`src/rtl/legv8_mem_pkg.sv`:
```
// rtl/legv8_mem_pkg.sv - shared encodings, state enum and size helper for the LEGv8 memory port
package legv8_mem_pkg;

  localparam logic [1:0] SZ_BYTE   = 2'b00;
  localparam logic [1:0] SZ_HALF   = 2'b01;
  localparam logic [1:0] SZ_WORD   = 2'b10;
  localparam logic [1:0] SZ_DOUBLE = 2'b11;

  localparam logic [1:0] FLT_NONE    = 2'b00;
  localparam logic [1:0] FLT_ALIGN   = 2'b01;
  localparam logic [1:0] FLT_TIMEOUT = 2'b10;

  typedef enum logic [1:0] {
    ST_IDLE   = 2'b00,
    ST_ACCESS = 2'b01,
    ST_RESP   = 2'b10
  } state_t;

  // Number of bytes moved by an access of the given size encoding.
  function automatic logic [3:0] size_bytes(input logic [1:0] sz);
    return 4'd1 << sz;
  endfunction

endpackage

```
`src/rtl/legv8_lane_align.sv`:
```
// rtl/legv8_lane_align.sv - combinational byte-lane steering for stores and extract/extend for loads
module legv8_lane_align #(
  parameter int DATA_WIDTH = 64,
  localparam int BE_W      = DATA_WIDTH / 8,
  localparam int OFF_W     = $clog2(BE_W)
) (
  input  logic [1:0]            i_size,
  input  logic                  i_signed,
  input  logic [OFF_W-1:0]      i_off,
  input  logic [DATA_WIDTH-1:0] i_wdata,
  input  logic [DATA_WIDTH-1:0] i_rdata,
  output logic [BE_W-1:0]       o_be,
  output logic [DATA_WIDTH-1:0] o_wdata,
  output logic [DATA_WIDTH-1:0] o_rdata
);
  import legv8_mem_pkg::*;

  logic [DATA_WIDTH-1:0] w_shift;
  logic                  w_msb;
  logic                  w_fill;
  int                    w_nbytes;

  assign o_wdata = i_wdata << {i_off, 3'b000};

  // Byte enables cover the accessed bytes starting at the lane offset; load data is
  // shifted down, truncated to the access size and extended with the sign or zero.
  always_comb begin
    w_nbytes = int'(size_bytes(i_size));
    w_shift  = i_rdata >> {i_off, 3'b000};
    o_be     = '0;
    for (int b = 0; b < BE_W; b++) begin
      o_be[b] = (b >= int'(i_off)) && (b < int'(i_off) + w_nbytes);
    end
    case (i_size)
      SZ_BYTE: w_msb = w_shift[7];
      SZ_HALF: w_msb = w_shift[15];
      SZ_WORD: w_msb = w_shift[31];
      default: w_msb = w_shift[DATA_WIDTH-1];
    endcase
    w_fill  = i_signed & w_msb;
    o_rdata = '0;
    for (int i = 0; i < DATA_WIDTH; i++) begin
      o_rdata[i] = (i < 8 * w_nbytes) ? w_shift[i] : w_fill;
    end
    if (i_size == SZ_DOUBLE) begin
      o_rdata = i_rdata;
    end
  end

endmodule

```
`src/rtl/legv8_mem_port.sv`:
```
// rtl/legv8_mem_port.sv - LEGv8 load/store port with request/response handshake; stats via LEGV8_MEM_PORT_STATS_EN
module legv8_mem_port #(
  parameter int DATA_WIDTH     = 64,
  parameter int ADDR_WIDTH     = 32,
  parameter int TIMEOUT_CYCLES = 16
) (
  input  logic                    clock,
  input  logic                    reset,
  input  logic                    req_valid,
  output logic                    req_ready,
  input  logic                    req_write,
  input  logic [1:0]              req_size,
  input  logic                    req_signed,
  input  logic [ADDR_WIDTH-1:0]   req_addr,
  input  logic [DATA_WIDTH-1:0]   req_wdata,
  output logic                    rsp_valid,
  output logic [DATA_WIDTH-1:0]   rsp_rdata,
  output logic [1:0]              rsp_fault,
  output logic                    mem_valid,
  input  logic                    mem_ready,
  output logic                    mem_write,
  output logic [ADDR_WIDTH-1:0]   mem_addr,
  output logic [DATA_WIDTH/8-1:0] mem_be,
  output logic [DATA_WIDTH-1:0]   mem_wdata,
`ifdef LEGV8_MEM_PORT_STATS_EN
  output logic [31:0]             stat_loads,
  output logic [31:0]             stat_stores,
  output logic [31:0]             stat_faults,
`endif
  input  logic [DATA_WIDTH-1:0]   mem_rdata
);
  import legv8_mem_pkg::*;

  localparam int BE_W  = DATA_WIDTH / 8;
  localparam int OFF_W = $clog2(BE_W);
  localparam int CNT_W = (TIMEOUT_CYCLES < 2) ? 1 : $clog2(TIMEOUT_CYCLES + 1);
  localparam logic [CNT_W-1:0] CNT_LAST = CNT_W'(TIMEOUT_CYCLES - 1);

  state_t                r_state;
  state_t                w_next;
  logic                  r_write;
  logic                  r_signed;
  logic [1:0]            r_size;
  logic [1:0]            r_fault;
  logic [ADDR_WIDTH-1:0] r_addr;
  logic [DATA_WIDTH-1:0] r_wdata;
  logic [DATA_WIDTH-1:0] r_rdata;
  logic [CNT_W-1:0]      r_cnt;

  logic                  w_legal;
  logic                  w_access;
  logic [BE_W-1:0]       w_be;
  logic [DATA_WIDTH-1:0] w_wdata;
  logic [DATA_WIDTH-1:0] w_rdata;

  assign w_access = (r_state == ST_ACCESS);

  // A request is legal when the size fits the bus and the address is naturally aligned.
  always_comb begin
    w_legal = 1'b0;
    case (req_size)
      SZ_BYTE: w_legal = 1'b1;
      SZ_HALF: w_legal = (req_addr[0] == 1'b0);
      SZ_WORD: w_legal = (req_addr[1:0] == 2'b00);
      default: w_legal = (DATA_WIDTH == 64) && (req_addr[2:0] == 3'b000);
    endcase
  end

  // State register.
  always_ff @(posedge clock) begin
    if (!reset) r_state <= ST_IDLE;
    else        r_state <= w_next;
  end

  // Next state: illegal requests skip the memory cycle; mem_ready beats the timeout.
  always_comb begin
    w_next = r_state;
    case (r_state)
      ST_IDLE:   if (req_valid) w_next = w_legal ? ST_ACCESS : ST_RESP;
      ST_ACCESS: if (mem_ready || (r_cnt == CNT_LAST)) w_next = ST_RESP;
      ST_RESP:   w_next = ST_IDLE;
      default:   w_next = ST_IDLE;
    endcase
  end

  // Capture the request, count wait cycles and latch the response.
  always_ff @(posedge clock) begin
    if (!reset) begin
      r_write  <= 1'b0;
      r_signed <= 1'b0;
      r_size   <= SZ_BYTE;
      r_fault  <= FLT_NONE;
      r_addr   <= '0;
      r_wdata  <= '0;
      r_rdata  <= '0;
      r_cnt    <= '0;
    end else begin
      case (r_state)
        ST_IDLE: if (req_valid) begin
          r_write  <= req_write;
          r_signed <= req_signed;
          r_size   <= req_size;
          r_addr   <= req_addr;
          r_wdata  <= req_wdata;
          r_rdata  <= '0;
          r_cnt    <= '0;
          r_fault  <= w_legal ? FLT_NONE : FLT_ALIGN;
        end
        ST_ACCESS: begin
          if (mem_ready) begin
            r_fault <= FLT_NONE;
            r_rdata <= r_write ? '0 : w_rdata;
            r_cnt   <= '0;
          end else if (r_cnt == CNT_LAST) begin
            r_fault <= FLT_TIMEOUT;
            r_cnt   <= '0;
          end else begin
            r_cnt <= r_cnt + CNT_W'(1);
          end
        end
        default: ;
      endcase
    end
  end

  legv8_lane_align #(.DATA_WIDTH(DATA_WIDTH)) u_lane (
    .i_size   (r_size),
    .i_signed (r_signed),
    .i_off    (r_addr[OFF_W-1:0]),
    .i_wdata  (r_wdata),
    .i_rdata  (mem_rdata),
    .o_be     (w_be),
    .o_wdata  (w_wdata),
    .o_rdata  (w_rdata)
  );

  assign req_ready = (r_state == ST_IDLE);
  assign mem_valid = w_access;
  assign mem_write = w_access & r_write;
  assign mem_addr  = w_access ? {r_addr[ADDR_WIDTH-1:OFF_W], {OFF_W{1'b0}}} : '0;
  assign mem_be    = w_access ? w_be : '0;
  assign mem_wdata = w_access ? w_wdata : '0;
  assign rsp_valid = (r_state == ST_RESP);
  assign rsp_rdata = rsp_valid ? r_rdata : '0;
  assign rsp_fault = rsp_valid ? r_fault : FLT_NONE;

`ifdef LEGV8_MEM_PORT_STATS_EN
  logic [31:0] r_stat_loads;
  logic [31:0] r_stat_stores;
  logic [31:0] r_stat_faults;

  // Saturating counters of completed loads, stores and faulted requests.
  always_ff @(posedge clock) begin
    if (!reset) begin
      r_stat_loads  <= '0;
      r_stat_stores <= '0;
      r_stat_faults <= '0;
    end else if (r_state == ST_RESP) begin
      if (r_fault != FLT_NONE) begin
        if (r_stat_faults != '1) r_stat_faults <= r_stat_faults + 32'd1;
      end else if (r_write) begin
        if (r_stat_stores != '1) r_stat_stores <= r_stat_stores + 32'd1;
      end else begin
        if (r_stat_loads != '1) r_stat_loads <= r_stat_loads + 32'd1;
      end
    end
  end

  assign stat_loads  = r_stat_loads;
  assign stat_stores = r_stat_stores;
  assign stat_faults = r_stat_faults;
`endif

endmodule

```
`config.mk`:
```
export PLATFORM = asap7
export DESIGN_NAME = legv8_mem_port
export DESIGN_NICKNAME = d
export VERILOG_FILES = /design/src/rtl/legv8_mem_pkg.sv /design/src/rtl/legv8_lane_align.sv /design/src/rtl/legv8_mem_port.sv
export SDC_FILE = /design/constraint.sdc
export NUM_CORES = 1
export LEC_CHECK = 0
export ABC_AREA = 1
export ABC_CLOCK_PERIOD_IN_PS = 420
export BUFFER_PORTS_ARGS = -buffer_cell BUFx2_ASAP7_75t_R
export CAP_MARGIN = 20
export CORE_MARGIN = 3
export CORE_UTILIZATION = 45
export CORNER = TC
export DETAILED_ROUTE_END_ITERATION = 6
export PLACE_DENSITY = 0.76
export SETUP_SLACK_MARGIN = 50.0
export SLEW_MARGIN = 20
export SYNTH_ARGS = -nofsm -noshare
export SYNTH_HDL_FRONTEND = slang
export SYNTH_SLANG_ARGS = --single-unit
```
`constraint.sdc`:
```
# times in ps, capacitances in fF
create_clock -name clock -period 420 [get_ports clock]
set_input_delay 42 -clock clock [delete_from_list [all_inputs] [get_ports clock]]
set_output_delay 42 -clock clock [all_outputs]
set_load 3 [all_outputs]
```
Word level (Yosys, flattened, before mapping)
Index checks and enable logic that the tools add are counted.
Widths: inputs -> output; s select.

cells by class
  shift operators = 3
  mux-type cells = 89
  bitwise logic cells = 3
  equal/unequal tests = 12
  magnitude comparators = 79
  add/subtract/negate cells = 2
  reduce and logical (&&, ||, !) cells = 19

operators with widths
  cell                 number
  $mux 64              6
  $lt 6x7->1 const A   32
  $pmux 64 s2          1
  $lt 5x7->1 const A   16
  $mux 1               65
  $shl 64x6->64        1
  $shr 64x6->64        1
  $lt 4x7->1 const A   8
  $lt 4x32->1 const A  1
  $mux 32              1
  $lt 3x7->1 const A   4
  $lt 3x5->1 const A   3
  $mux 5               3
  $lt 1x7->1 const A   2
  $lt 2x7->1 const A   2
  $mux 2               7
  $lt 1x5->1 const A   2
  $lt 2x5->1 const A   2
  $pmux 5 s2           1
  $ge 3x3->1 const A   3
  $eq 2x2->1 const B   4
  $logic_not 2->1      4
  $mux 8               1
  $pmux 2 s2           2
  other kinds (19)     35

word-level totals
  bits in registers = 173
  output and inout port bits = 174
  word-level logic and storage cells = 216
  bits of input ports = 168

Longest topological paths before layout
Gate-level depths: netlist of run 1.

  depth after elaboration = 8
  depth in mapped cells = 13
  depth with buffers taken out = 9

Hierarchy
From an unflattened synthesis of run 1, not the netlist that was laid out.

unflattened totals
  cell total of the unflattened synthesis = 1870
  area total of the unflattened synthesis = 200.315 µm²

modules (own cells, without submodules)
  module            sequential area each (µm²)  times used  area an instance (µm²)  cells each
  legv8_mem_port    50.447                      1           130.316                 1136
  legv8_lane_align  0.000                       1           69.999                  734

Worst setup path before layout of run 1
No wires, ideal clock.

  path kind = flip-flop to output port
  start point = register r_addr[0]
  end point = output mem_be[5]
  required time = 378.0 ps
  data arrival time = 277.9 ps
  stages on the path, launching flop included = 10
  buffers on the path = 3
  slack = 100.1 ps
  cells stage by stage = DFFHQNx1 -> BUFx3 -> BUFx3 -> BUFx2 -> NAND2x1 -> AO21x1 -> OA21x2 -> NOR2x1 -> OR4x1 -> INVx1

on the way
  word-level cells in the longest chain between the ends = 4
  elaborated cells on any way between the ends = 5
  those cells by class = 1 x add/sub; 2 x order compare; 1 x mux; 1 x reduce/logical

RTL lines
  what                    RTL line                source
  start, declared         legv8_mem_port.sv:45    logic [ADDR_WIDTH-1:0] r_addr;
  start signal, assigned  legv8_mem_port.sv:103   r_addr <= req_addr;
  $add 3x4->5             legv8_lane_align.sv:32  o_be[b] = (b >= int'(i_off)) && (b < int'(i_off) + w_nbytes);
  $lt 3x5->1              legv8_lane_align.sv:32
  $logic_and 1x1->1 (*)   legv8_lane_align.sv:32
  $mux 8 (*)              legv8_mem_port.sv:141   assign mem_be = w_access ? w_be : '0;
  end, declared           legv8_mem_port.sv:23    output logic [DATA_WIDTH/8-1:0] mem_be,

Every way passes the cells marked *; elsewhere a longest branch is shown, timed or not.

Worst setup path in the final report of run 1
  start point = register r_addr[0]
  end point = output mem_wdata[57]

on the way
  word-level cells in the longest chain between the ends = 2

RTL lines
  what           RTL line                source
  $shl 64x6->64  legv8_lane_align.sv:23  assign o_wdata = i_wdata << {i_off, 3'b000};
  $mux 64        legv8_mem_port.sv:142   assign mem_wdata = w_access ? w_wdata : '0;
  end, declared  legv8_mem_port.sv:24    output logic [DATA_WIDTH-1:0] mem_wdata,

No other way between the ends.

==> results of run 1 <==
per-layer routing:
metal,wire (um),share of wire,up-vias,global-route usage
M1,-,-,6699,-
M2,2020,0.29,9621,0.212
M3,3260,0.46,1691,0.220
M4,1300,0.18,277,0.0733
M5,447,0.064,2,0.0469
M6,0,0,0,0
M7,0,0,-,0
power breakdown:
part           switching, mW  internal, mW
Sequential            0.0224         0.527
Combinational          0.353         0.305
Clock                  0.215         0.272
Total                  0.591          1.10
layout make-up:
class                   instances  area [sq um]  share of cell area
clock buffers                  24          5.19              0.0214
clock inverters                 8          1.37             0.00565
flip-flops and latches        173          50.5               0.208
well taps                     148          4.32              0.0178
multi-input cells            1180           118               0.486
repair inverters                1        0.0583            0.000240
tie cells                       3         0.131            0.000541
repair buffers                602          54.3               0.224
inverters                     195          8.88              0.0366
tightest hold or removal path, stage by stage:
cell and delay [ps]:
BUFx2 15, BUFx2 17, AO21x1 18, AND2x2 18
metrics by stage:
| step | instance area, sq um | setup slack [ps] |
|---|---|---|
| 2_1_floorplan | 189 | 100 |
| 3_3_place_gp | 208 | 51.8 |
| 3_5_place_dp | 208 | 40.3 |
| 4_1_cts | 238 | 7.93 |
| 5_1_grt | 243 | -7.11 |
| 6_report | 243 | 0.420 |
timing repair:
item,CTS,global route
resized for setup,195,56
hold buffers,149,10
cloned,16,8
hold endpoints to repair,150,10
pin swaps,29,22
endpoints found under the setup margin,221,216
setup buffers,30,15
cell families after synthesis:
group,after synthesis,share of synthesized area
AND/OR/NAND/NOR,595,0.282
AO/OA/AOI/OAI,582,0.329
buffers and inverters,366,0.120
flip-flops,173,0.267
XOR/XNOR,2,0.00170
other,1,0.000232
flip-flops by register name, indices dropped and copies added (netlist names):
| register | cells |
|---|---|
| r_rdata | 64 |
| r_wdata | 64 |
| r_addr | 32 |
| r_cnt | 5 |
| r_fault | 2 |
| r_size | 2 |
| r_state | 2 |
| r_signed | 1 |
| r_write | 1 |
worst min-delay path by stage:
stage / from / to / slack, ps / cells past startpoint
3_3_place_gp: r_rdata[7] / r_rdata[7] / 53 / 1
6_report: req_wdata[60] / r_wdata[60] / 5 / 4
4_1_cts: req_wdata[50] / r_wdata[50] / 0.03 / 3
5_1_grt: req_wdata[35] / r_wdata[35] / -0.2 / 4
3_5_place_dp: r_rdata[0] / r_rdata[0] / 53 / 1
2_1_floorplan: r_rdata[7] / r_rdata[7] / 51 / 1
cell usage in the layout, fill, tap and decap left out, types with 8 or more instances in the layout:
cell      synthesis  layout
OR3x1            22      22
BUFx2           147     445
NOR2x1           84      81
AOI21x1         125     125
BUFx12f           5      21
BUFx6f            2      42
AOI22x1           8       8
DFFHQNx1        173     169
OAI21x1         110     110
OR4x1            65      65
OA21x2           24      24
INVx1           189     185
NAND2x1         152     150
AND3x1          127     125
AO22x1            8       8
AO32x1            9       9
BUFx10            0      22
AND2x2          135     110
OA211x2          71      71
OAI22x1          13      13
BUFx3            15      78
AO21x2            0       9
AND2x4            0      25
AO21x1          213     204
==> results_dict.tcl, run 1 <==
set metrics [dict create \
    outcome "finished, final reports clean" \
    critical_path_class "reg -> out" \
    fin_tns_setup_ps 0 \
    placed_cells 2074 \
    final_hold_viol_count 0 \
    crit_end "mem_wdata[57]" \
    cts_root_buffer "BUFx4" \
    grt-ovfl-total 0 \
    yosysTopAreaCell "DFFHQNx1" \
    vias 18300 \
    dp_hpwl_um 4880 \
    dieArea_sq_um 701 \
    max_stage_delay_ps 79 \
    total_power_mw 1.70 \
    drt-total-wl_um 7020 \
    vias_per_cell 7.84 \
    ios 342 \
    cts_tree "built" \
    grt_first_pass_wirelength_um 9840 \
    row_count 74 \
    skew_ps 5.84 \
    cts_sinks 173 \
    postSynthCellCount 1719 \
    async_flop_share 0 \
    syn_area_sq_um 189 \
    clk_path_buf_depth 2 \
    synthMostInstantiatedCell "AO21x1" \
    holdWs_ps 5.15 \
    synth_flop_cell "DFFHQNx1" \
    fp.dieW_um 26.5 \
    max_clock_freq_ghz 2.38 \
    path_buf_inv 3 \
    core-area_sq_um 408 \
    slowest_stage "DFFHQNx3" \
    drv_slew 0 \
    nets 2341 \
    synth.ff_latch_count 173 \
    hold_path_class "in -> reg" \
    gp_congestion 0.606 \
    r2r-end "r_rdata[31]" \
    final_cells 2334 \
    synth_top_area_frac 0.267 \
    crit_chain "BUFx3 -> BUFx16f -> NOR2x1 -> AO21x2 -> AO21x1 -> AO22x1 -> BUFx3" \
    die_h_um 26.5 \
    drive_gt1_frac 0.413 \
    cap_violations 0 \
    cp_max_fo 41 \
    numCtsBuffers 17 \
    setup.worst_path.start_class "flop" \
    synth_cell_types 34 \
    grt_start_max_net_pins 82 \
    fin_crit_sh 0.999 \
    pwr_density_cell_nw_per_um2 6990 \
    required_ps 378 \
    ys_top_cells_by_area "DFFHQNx1 27%, AO21x1 9.9%, AOI21x1 7.7%, NAND2x1 7.0%, OAI21x1 6.8%" \
    antenna_cells 0 \
    initial_core_util 0.463 \
    wl_per_cell_um 3.01 \
    portBuffers 338 \
    drc 0 \
    cp_top_family "compound AO/OA/AOI/OAI gates" \
    r2r_start "r_addr[0]" \
    endpoint_kind "output pin" \
    ys_seq_area_frac 0.267 \
    peakVddDrop_mv 2.99 \
    ys_top_cells_by_count "213 x AO21x1, 189 x INVx1, 173 x DFFHQNx1" \
    h-tree-depth 4 \
    crit_path_frequent_cell "BUFx3" \
    r2r_cells 11 \
    clk_latency_ps 90 \
    synth_area_per_cell_sq_um 0.110 \
    first_iter_violations 526 \
    drtPass1Iterations 4 \
    finalSetupViolations 0 \
    arrival_ps 378 \
    drt.antenna.violating_nets 0 \
    reg2reg_slack_ps 43 \
    power.leakage_nw 248 \
    final_core_util 0.595 \
    tightest_slew_ps 210 \
    relSlewSlack 0.343 \
    grt_usage 0.113 \
    min_period_ps 420 \
    cp.depth 7 \
    cts.clk_slew.worst_paths_ps 19 \
    critical_path.startpoint "r_addr[0]" \
    grt_pass1_vias 16400 \
    rsz0062_at_grt "yes" \
    fillers 2088 \
    syn_to_final_growth_pct 28.6 \
    yosys_warnings 1 \
]
No activity file was read; power rests on OpenSTA's default activity.
==> inputs of run 2 (changes only) <==
--- a/config.mk
+++ b/config.mk
@@ -6,14 +6,14 @@
 export NUM_CORES = 1
 export LEC_CHECK = 0
 export ABC_AREA = 1
-export ABC_CLOCK_PERIOD_IN_PS = 420
+export ABC_CLOCK_PERIOD_IN_PS = 490
 export BUFFER_PORTS_ARGS = -buffer_cell BUFx2_ASAP7_75t_R
 export CAP_MARGIN = 20
 export CORE_MARGIN = 3
 export CORE_UTILIZATION = 45
 export CORNER = TC
 export DETAILED_ROUTE_END_ITERATION = 6
-export PLACE_DENSITY = 0.76
+export PLACE_DENSITY = 0.73
 export SETUP_SLACK_MARGIN = 50.0
 export SLEW_MARGIN = 20
 export SYNTH_ARGS = -nofsm -noshare
==> constraint.sdc (replaced) <==
# times in ps, capacitances in fF
create_clock -name clock -period 490 [get_ports clock]
set_input_delay 49 -clock clock [delete_from_list [all_inputs] [get_ports clock]]
set_output_delay 49 -clock clock [all_outputs]
set_load 3 [all_outputs]
==> run 2 against run 1 <==
Net effect: cell area shrank 8.9%; via count shrank 6.1%; flip-flop and latch count is the same; total power shrank 21%; worst setup slack gained 35 ps; clock skew grew 0.15 ps; critical path type unchanged; largest power group unchanged.
==> results_dict.tcl, run 2 (synthesis results as in run 1) <==
set metrics [dict create \
    outcome "finished, final reports clean" \
    first_iter_violations 424 \
    grt_pass1_vias 15400 \
    wl_per_cell_um 2.96 \
    drv_slew 0 \
    hold_path_class "in -> reg" \
    required_ps 441 \
    antenna_cells 0 \
    numCtsBuffers 17 \
    peakVddDrop_mv 2.77 \
    path_buf_inv 3 \
    nets 2184 \
    clk_path_buf_depth 2 \
    row_count 74 \
    fin_crit_sh 0.928 \
    dieArea_sq_um 701 \
    drc 0 \
    grt_usage 0.106 \
    drtPass1Iterations 4 \
    gp_congestion 0.594 \
    relSlewSlack 0.255 \
    holdWs_ps 4.55 \
    finalInstanceArea_sq_um 221 \
    max_clock_freq_ghz 2.20 \
    grt_start_max_net_pins 105 \
    min_period_ps 455 \
    drive_gt1_frac 0.360 \
    dp_hpwl_um 4750 \
    skew_ps 6.00 \
    multi_input_area_sq_um 116 \
    fillers 2266 \
    die_h_um 26.5 \
    cp_max_fo 97 \
    fin_tns_setup_ps 0 \
    clock_power_share 0.289 \
    slowest_stage "DFFHQNx2" \
    switchingPower_mw 0.478 \
    initial_core_util 0.463 \
    crit_chain "INVx3 -> BUFx10 -> AND3x4 -> AO21x1 -> AND2x2 -> BUFx2" \
    cp_top_family "simple AND/OR/NAND/NOR gates" \
    final_hold_viol_count 0 \
    max_stage_delay_ps 77 \
    drt-total-wl_um 6450 \
    power.leakage_nw 209 \
    finalSetupViolations 0 \
    final_cell_mix "408 x BUFx2, 213 x AO21x1, 186 x INVx1, 169 x DFFHQNx1, 152 x NAND2x1" \
    vias_per_cell 7.89 \
    final_cells 2176 \
    tightest_slew_ps 238 \
    final-seq-area_sq_um 50.5 \
    rsz0062_at_grt "no" \
    vias 17200 \
    p_int_mw 0.855 \
    p_comb_frac 0.359 \
    dpl_cell_area_sq_um 207 \
    cts_sinks 173 \
    ios 342 \
    h-tree-depth 4 \
    arrival_ps 406 \
    endpoint_kind "output pin" \
    fp.dieW_um 26.5 \
    setup.worst_path.start_class "flop" \
    p_sw_frac 0.359 \
    drt.antenna.violating_nets 0 \
    mostFrequentLayoutCell "BUFx2" \
    critical_path_class "reg -> out" \
    cts_root_buffer "BUFx4" \
    core-area_sq_um 408 \
    grt_first_pass_wirelength_um 9260 \
    final_core_util 0.542 \
    clk_latency_ps 89 \
    syn_to_final_growth_pct 17.1 \
    largestRegisters "r_rdata: 64 flops, r_wdata: 64 flops, r_addr: 32 flops" \
    cts.clk_slew.worst_paths_ps 19 \
    power_frac_seq 0.353 \
    portBuffers 338 \
    placed_cells 2065 \
    cap_violations 0 \
    cts_tree "built" \
    grt-ovfl-total 0 \
    pwr_density_cell_nw_per_um2 6030 \
]
[run 2: metrics by stage]
step / power [mW] / setup slack, ps
2_1_floorplan: 0.869 / 163
5_1_grt: 1.37 / 51.6
3_5_place_dp: 0.937 / 98.1
6_report: 1.33 / 35.3
3_3_place_gp: 0.934 / 106
4_1_cts: 1.33 / 46.7
[run 2: area by class of cell]
type                       instances  share of cell area
multi-input combinational       1179               0.524
sequential                       173               0.229
timing repair buffer             445               0.158
inverter                         195              0.0401
clock buffer                      21              0.0199
tap                              148              0.0195
clock inverter                    10             0.00878
timing repair inverter             2            0.000792
tie                                3            0.000594
[run 2: repair_timing]
item	CTS	global route
endpoints found under the hold margin	63	5
setup endpoints to repair	61	77
gates resized for setup	14	16
cloned	3	1
pin swaps	0	1
hold buffers	63	5
setup buffers	3	5
[run 2: power by group through the flow]
stage               clock, mW  combinational (mW)  sequential (mW)
floorplan                   0               0.391            0.479
global placement            0               0.449            0.485
detailed placement          0               0.452            0.485
CTS                     0.387               0.470            0.471
global route            0.398               0.496            0.471
finish                  0.385               0.479            0.470
[run 2: layer usage]
layer  vias up  track usage  share of wire  wire, um
M1        6382            -              -         -
M2        9166        0.207           0.31      2010
M3        1374        0.211           0.47      3020
M4         236       0.0617           0.16      1040
M5           6       0.0396          0.059       380
M6           4            0              0         0
M7           -     0.000319        0.00047         3
[run 2: final timing paths]
path	from	endpoint	slack [ps]	cells past startpoint
min reg2reg	r_rdata[0]	r_rdata[0]	54	1
min	mem_rdata[29]	r_rdata[29]	5	5
max reg2reg	r_addr[0]	r_rdata[43]	59	13
max	r_state[0]	mem_be[6]	35	6
[run 2: worst reg2reg max path, stage by stage, from the launching register on]
cell and delay, ps:
DFFHQNx3 71, BUFx6f 25, BUFx3 23, BUFx3 23, BUFx16f 36, NAND2x1 25, NAND2x1 20, AOI21x1 18
AOI21x1 19, NOR2x1 15, AOI21x1 16, BUFx3 53, AOI21x1 48, OAI21x1 18
==> inputs of run 3 (changes only) <==
--- a/config.mk
+++ b/config.mk
@@ -5,15 +5,15 @@
 export SDC_FILE = /design/constraint.sdc
 export NUM_CORES = 1
 export LEC_CHECK = 0
-export ABC_AREA = 1
 export ABC_CLOCK_PERIOD_IN_PS = 490
-export BUFFER_PORTS_ARGS = -buffer_cell BUFx2_ASAP7_75t_R
 export CAP_MARGIN = 20
+export CORE_ASPECT_RATIO = 0.7
 export CORE_MARGIN = 3
 export CORE_UTILIZATION = 45
 export CORNER = TC
 export DETAILED_ROUTE_END_ITERATION = 6
-export PLACE_DENSITY = 0.73
+export DONT_BUFFER_PORTS = 1
+export PLACE_DENSITY = 0.65
 export SETUP_SLACK_MARGIN = 50.0
 export SLEW_MARGIN = 20
 export SYNTH_ARGS = -nofsm -noshare
==> run 3 against run 2 <==
Net effect: first-iteration DRC count rose by 61%; cell area is 7.9% lower; sequential power increased by 3%; critical path depth increased by 3; non-clock buffer count down 85; largest cell class unchanged.
==> results_dict.tcl, run 3 <==
set metrics [dict create \
    synth_cell_types 33 \
    grt_usage 0.114 \
    drc 0 \
    power.leakage_nw 184 \
    skew_ps 7.38 \
    endpoint_kind "flop" \
    fillers 2030 \
    wl_per_cell_um 3.56 \
    required_ps 564 \
    synth.ff_latch_count 173 \
    cts_root_buffer "BUFx8" \
    relSlewSlack 0.322 \
    synth_top_area_frac 0.289 \
    fp.dieW_um 29.5 \
    yosysTopAreaCell "DFFHQNx1" \
    drt.antenna.violating_nets 0 \
    drive_gt1_frac 0.446 \
    core-area_sq_um 381 \
    outcome "finished, final reports clean" \
    numCtsBuffers 17 \
    worstHoldEndpoint "r_wdata[17]" \
    hold_path_class "in -> reg" \
    first_iter_violations 684 \
    p_comb_frac 0.299 \
    clk_path_buf_depth 2 \
    p_sw_frac 0.320 \
    mostFrequentLayoutCell "BUFx2" \
    synth_area_per_cell_sq_um 0.115 \
    grt-ovfl-total 0 \
    largestRegisters "r_rdata: 64 flops, r_wdata: 64 flops, r_addr: 32 flops" \
    synthMostInstantiatedCell "OA211x2" \
    postSynthCellCount 1520 \
    cts.clk_slew.worst_paths_ps 17 \
    min_period_ps 434 \
    antenna_cells 0 \
    vias 16500 \
    cts_sinks 173 \
    dieArea_sq_um 663 \
    p_int_mw 0.983 \
    async_flop_share 0 \
    arrival_ps 508 \
    ys_top_cells_by_area "DFFHQNx1 29%, OA211x2 13%, NAND2x1 8.2%, AO21x1 8.1%, BUFx2 5.9%" \
    r2r_cells 9 \
    max_clock_freq_ghz 2.30 \
    r2r_start "r_addr[0]" \
    r2r-end "r_rdata[59]" \
    row_count 60 \
    peakVddDrop_mv 3.84 \
    drv_slew 0 \
    power_frac_seq 0.333 \
    reg2reg_slack_ps 56 \
    cap_violations 0 \
    holdWs_ps 2.77 \
    drtPass1Iterations 4 \
    final_cells 1875 \
    h-tree-depth 4 \
    cts_tree "built" \
    pwr_density_cell_nw_per_um2 7110 \
    ys_seq_area_frac 0.289 \
    tightest_slew_ps 217 \
    synth_flop_cell "DFFHQNx1" \
    finalSetupViolations 0 \
    grt_pass1_vias 14000 \
    total_power_mw 1.45 \
    clk_latency_ps 82 \
    switchingPower_mw 0.463 \
    portBuffers 0 \
    holdPathStages 2 \
    critical_path_class "reg -> reg" \
    rsz0062_at_grt "yes" \
    clock_power_share 0.368 \
    fin_tns_setup_ps 0 \
    gp_congestion 0.591 \
    grt_first_pass_wirelength_um 9180 \
    final_cell_mix "291 x BUFx2, 201 x OA211x2, 169 x DFFHQNx1, 163 x NAND2x1, 162 x AO21x1" \
    vias_per_cell 8.80 \
    yosys_warnings 1 \
    final_hold_viol_count 0 \
    dp_hpwl_um 4750 \
    drt-total-wl_um 6670 \
    ys_top_cells_by_count "201 x OA211x2, 173 x DFFHQNx1, 163 x NAND2x1" \
    fin_crit_sh 0.885 \
    die_h_um 22.5 \
    cp_max_fo 32 \
    syn_area_sq_um 174 \
    nets 1910 \
    syn_to_final_growth_pct 16.7 \
    initial_core_util 0.458 \
    worstHoldStart "req_wdata[17]" \
    grt_start_max_net_pins 107 \
    setup.worst_path.start_class "flop" \
    ios 342 \
    placed_cells 1536 \
]
==> run 3: cell count changes after synthesis, sizes merged, moves of 35 or more <==
cell / before / now
OR4: 65 / 1
INV: 195 / 151
OA211: 71 / 201
AOI21: 125 / 19
OA21: 24 / 59
AND3: 127 / 79
OAI21: 110 / 9
AND2: 135 / 91
AO21: 213 / 162
AO221: 0 / 57
==> run 3: worst max path at each step <==
stage | startpoint | endpoint | slack [ps]
6_report | r_addr[0] | r_rdata[59] | 56
5_1_grt | r_addr[0] | r_rdata[45] | 49
4_1_cts | r_addr[2] | mem_wdata[13] | 51
3_5_place_dp | r_addr[0] | r_rdata[62] | 77
3_3_place_gp | r_addr[0] | r_rdata[63] | 83
2_1_floorplan | r_addr[0] | mem_be[0] | 145
==> run 3: area by class of cell <==
type,instances,area [sq um],share of cell area
clock buffers,20,6.62,0.0325
clock inverters,12,2.61,0.0128
inverters,151,6.68,0.0328
multi-input cells,1036,105,0.517
flip-flops and latches,173,50.5,0.248
well taps,120,3.50,0.0172
tie cells,3,0.131,0.000645
repair buffers,360,28.2,0.139
==> run 3: power groups by stage <==
stage | Clock, mW | Combinational (mW) | Sequential, mW
6_report | 0.532 | 0.433 | 0.482
5_1_grt | 0.544 | 0.447 | 0.482
4_1_cts | 0.531 | 0.416 | 0.483
3_5_place_dp | 0 | 0.366 | 0.496
3_3_place_gp | 0 | 0.364 | 0.496
2_1_floorplan | 0 | 0.348 | 0.486
==> run 3: layer usage <==
metal / global-route usage / wire (um)
M3: 0.190 / 2670
M7: 0 / 0
M2: 0.249 / 2160
M4: 0.0744 / 1340
M5: 0.0541 / 497
M6: 0 / 0
==> run 3: critical path, stage by stage (launching register included) <==
cell	delay (ps)
DFFHQNx3	89
BUFx3	31
BUFx3	25
AND2x2	24
AO21x1	24
AO32x1	34
OA21x2	31
AO221x2	72
AO222x2	60
BUFx2	20
==> run 3: kinds of logic after synthesis <==
| logic type | Yosys count | synth area share |
|---|---|---|
| flip-flops | 173 | 0.289 |
| AND/OR/NAND/NOR | 468 | 0.235 |
| other | 1 | 0.000251 |
| XOR/XNOR | 1 | 0.000920 |
| AO/OA/AOI/OAI | 567 | 0.366 |
| buffers and inverters | 310 | 0.108 |
==> run 3: stage by stage <==
| stage | worst slack (ps) | utilization | area, sq um |
|---|---|---|---|
| floorplan | 145 | - | 174 |
| global placement | 83.2 | 0.449 | 171 |
| detailed placement | 76.6 | 0.449 | 171 |
| CTS | 50.6 | 0.529 | 201 |
| global route | 48.8 | 0.535 | 204 |
| finish | 56.1 | 0.535 | 204 |
==> run 3: what timing repair did <==
item,CTS,global route
pin swaps,0,2
hold buffers,287,4
resized for setup,4,12
gates cloned,0,1
setup endpoints to repair,43,41
setup buffers,2,12
hold endpoints to repair,161,4
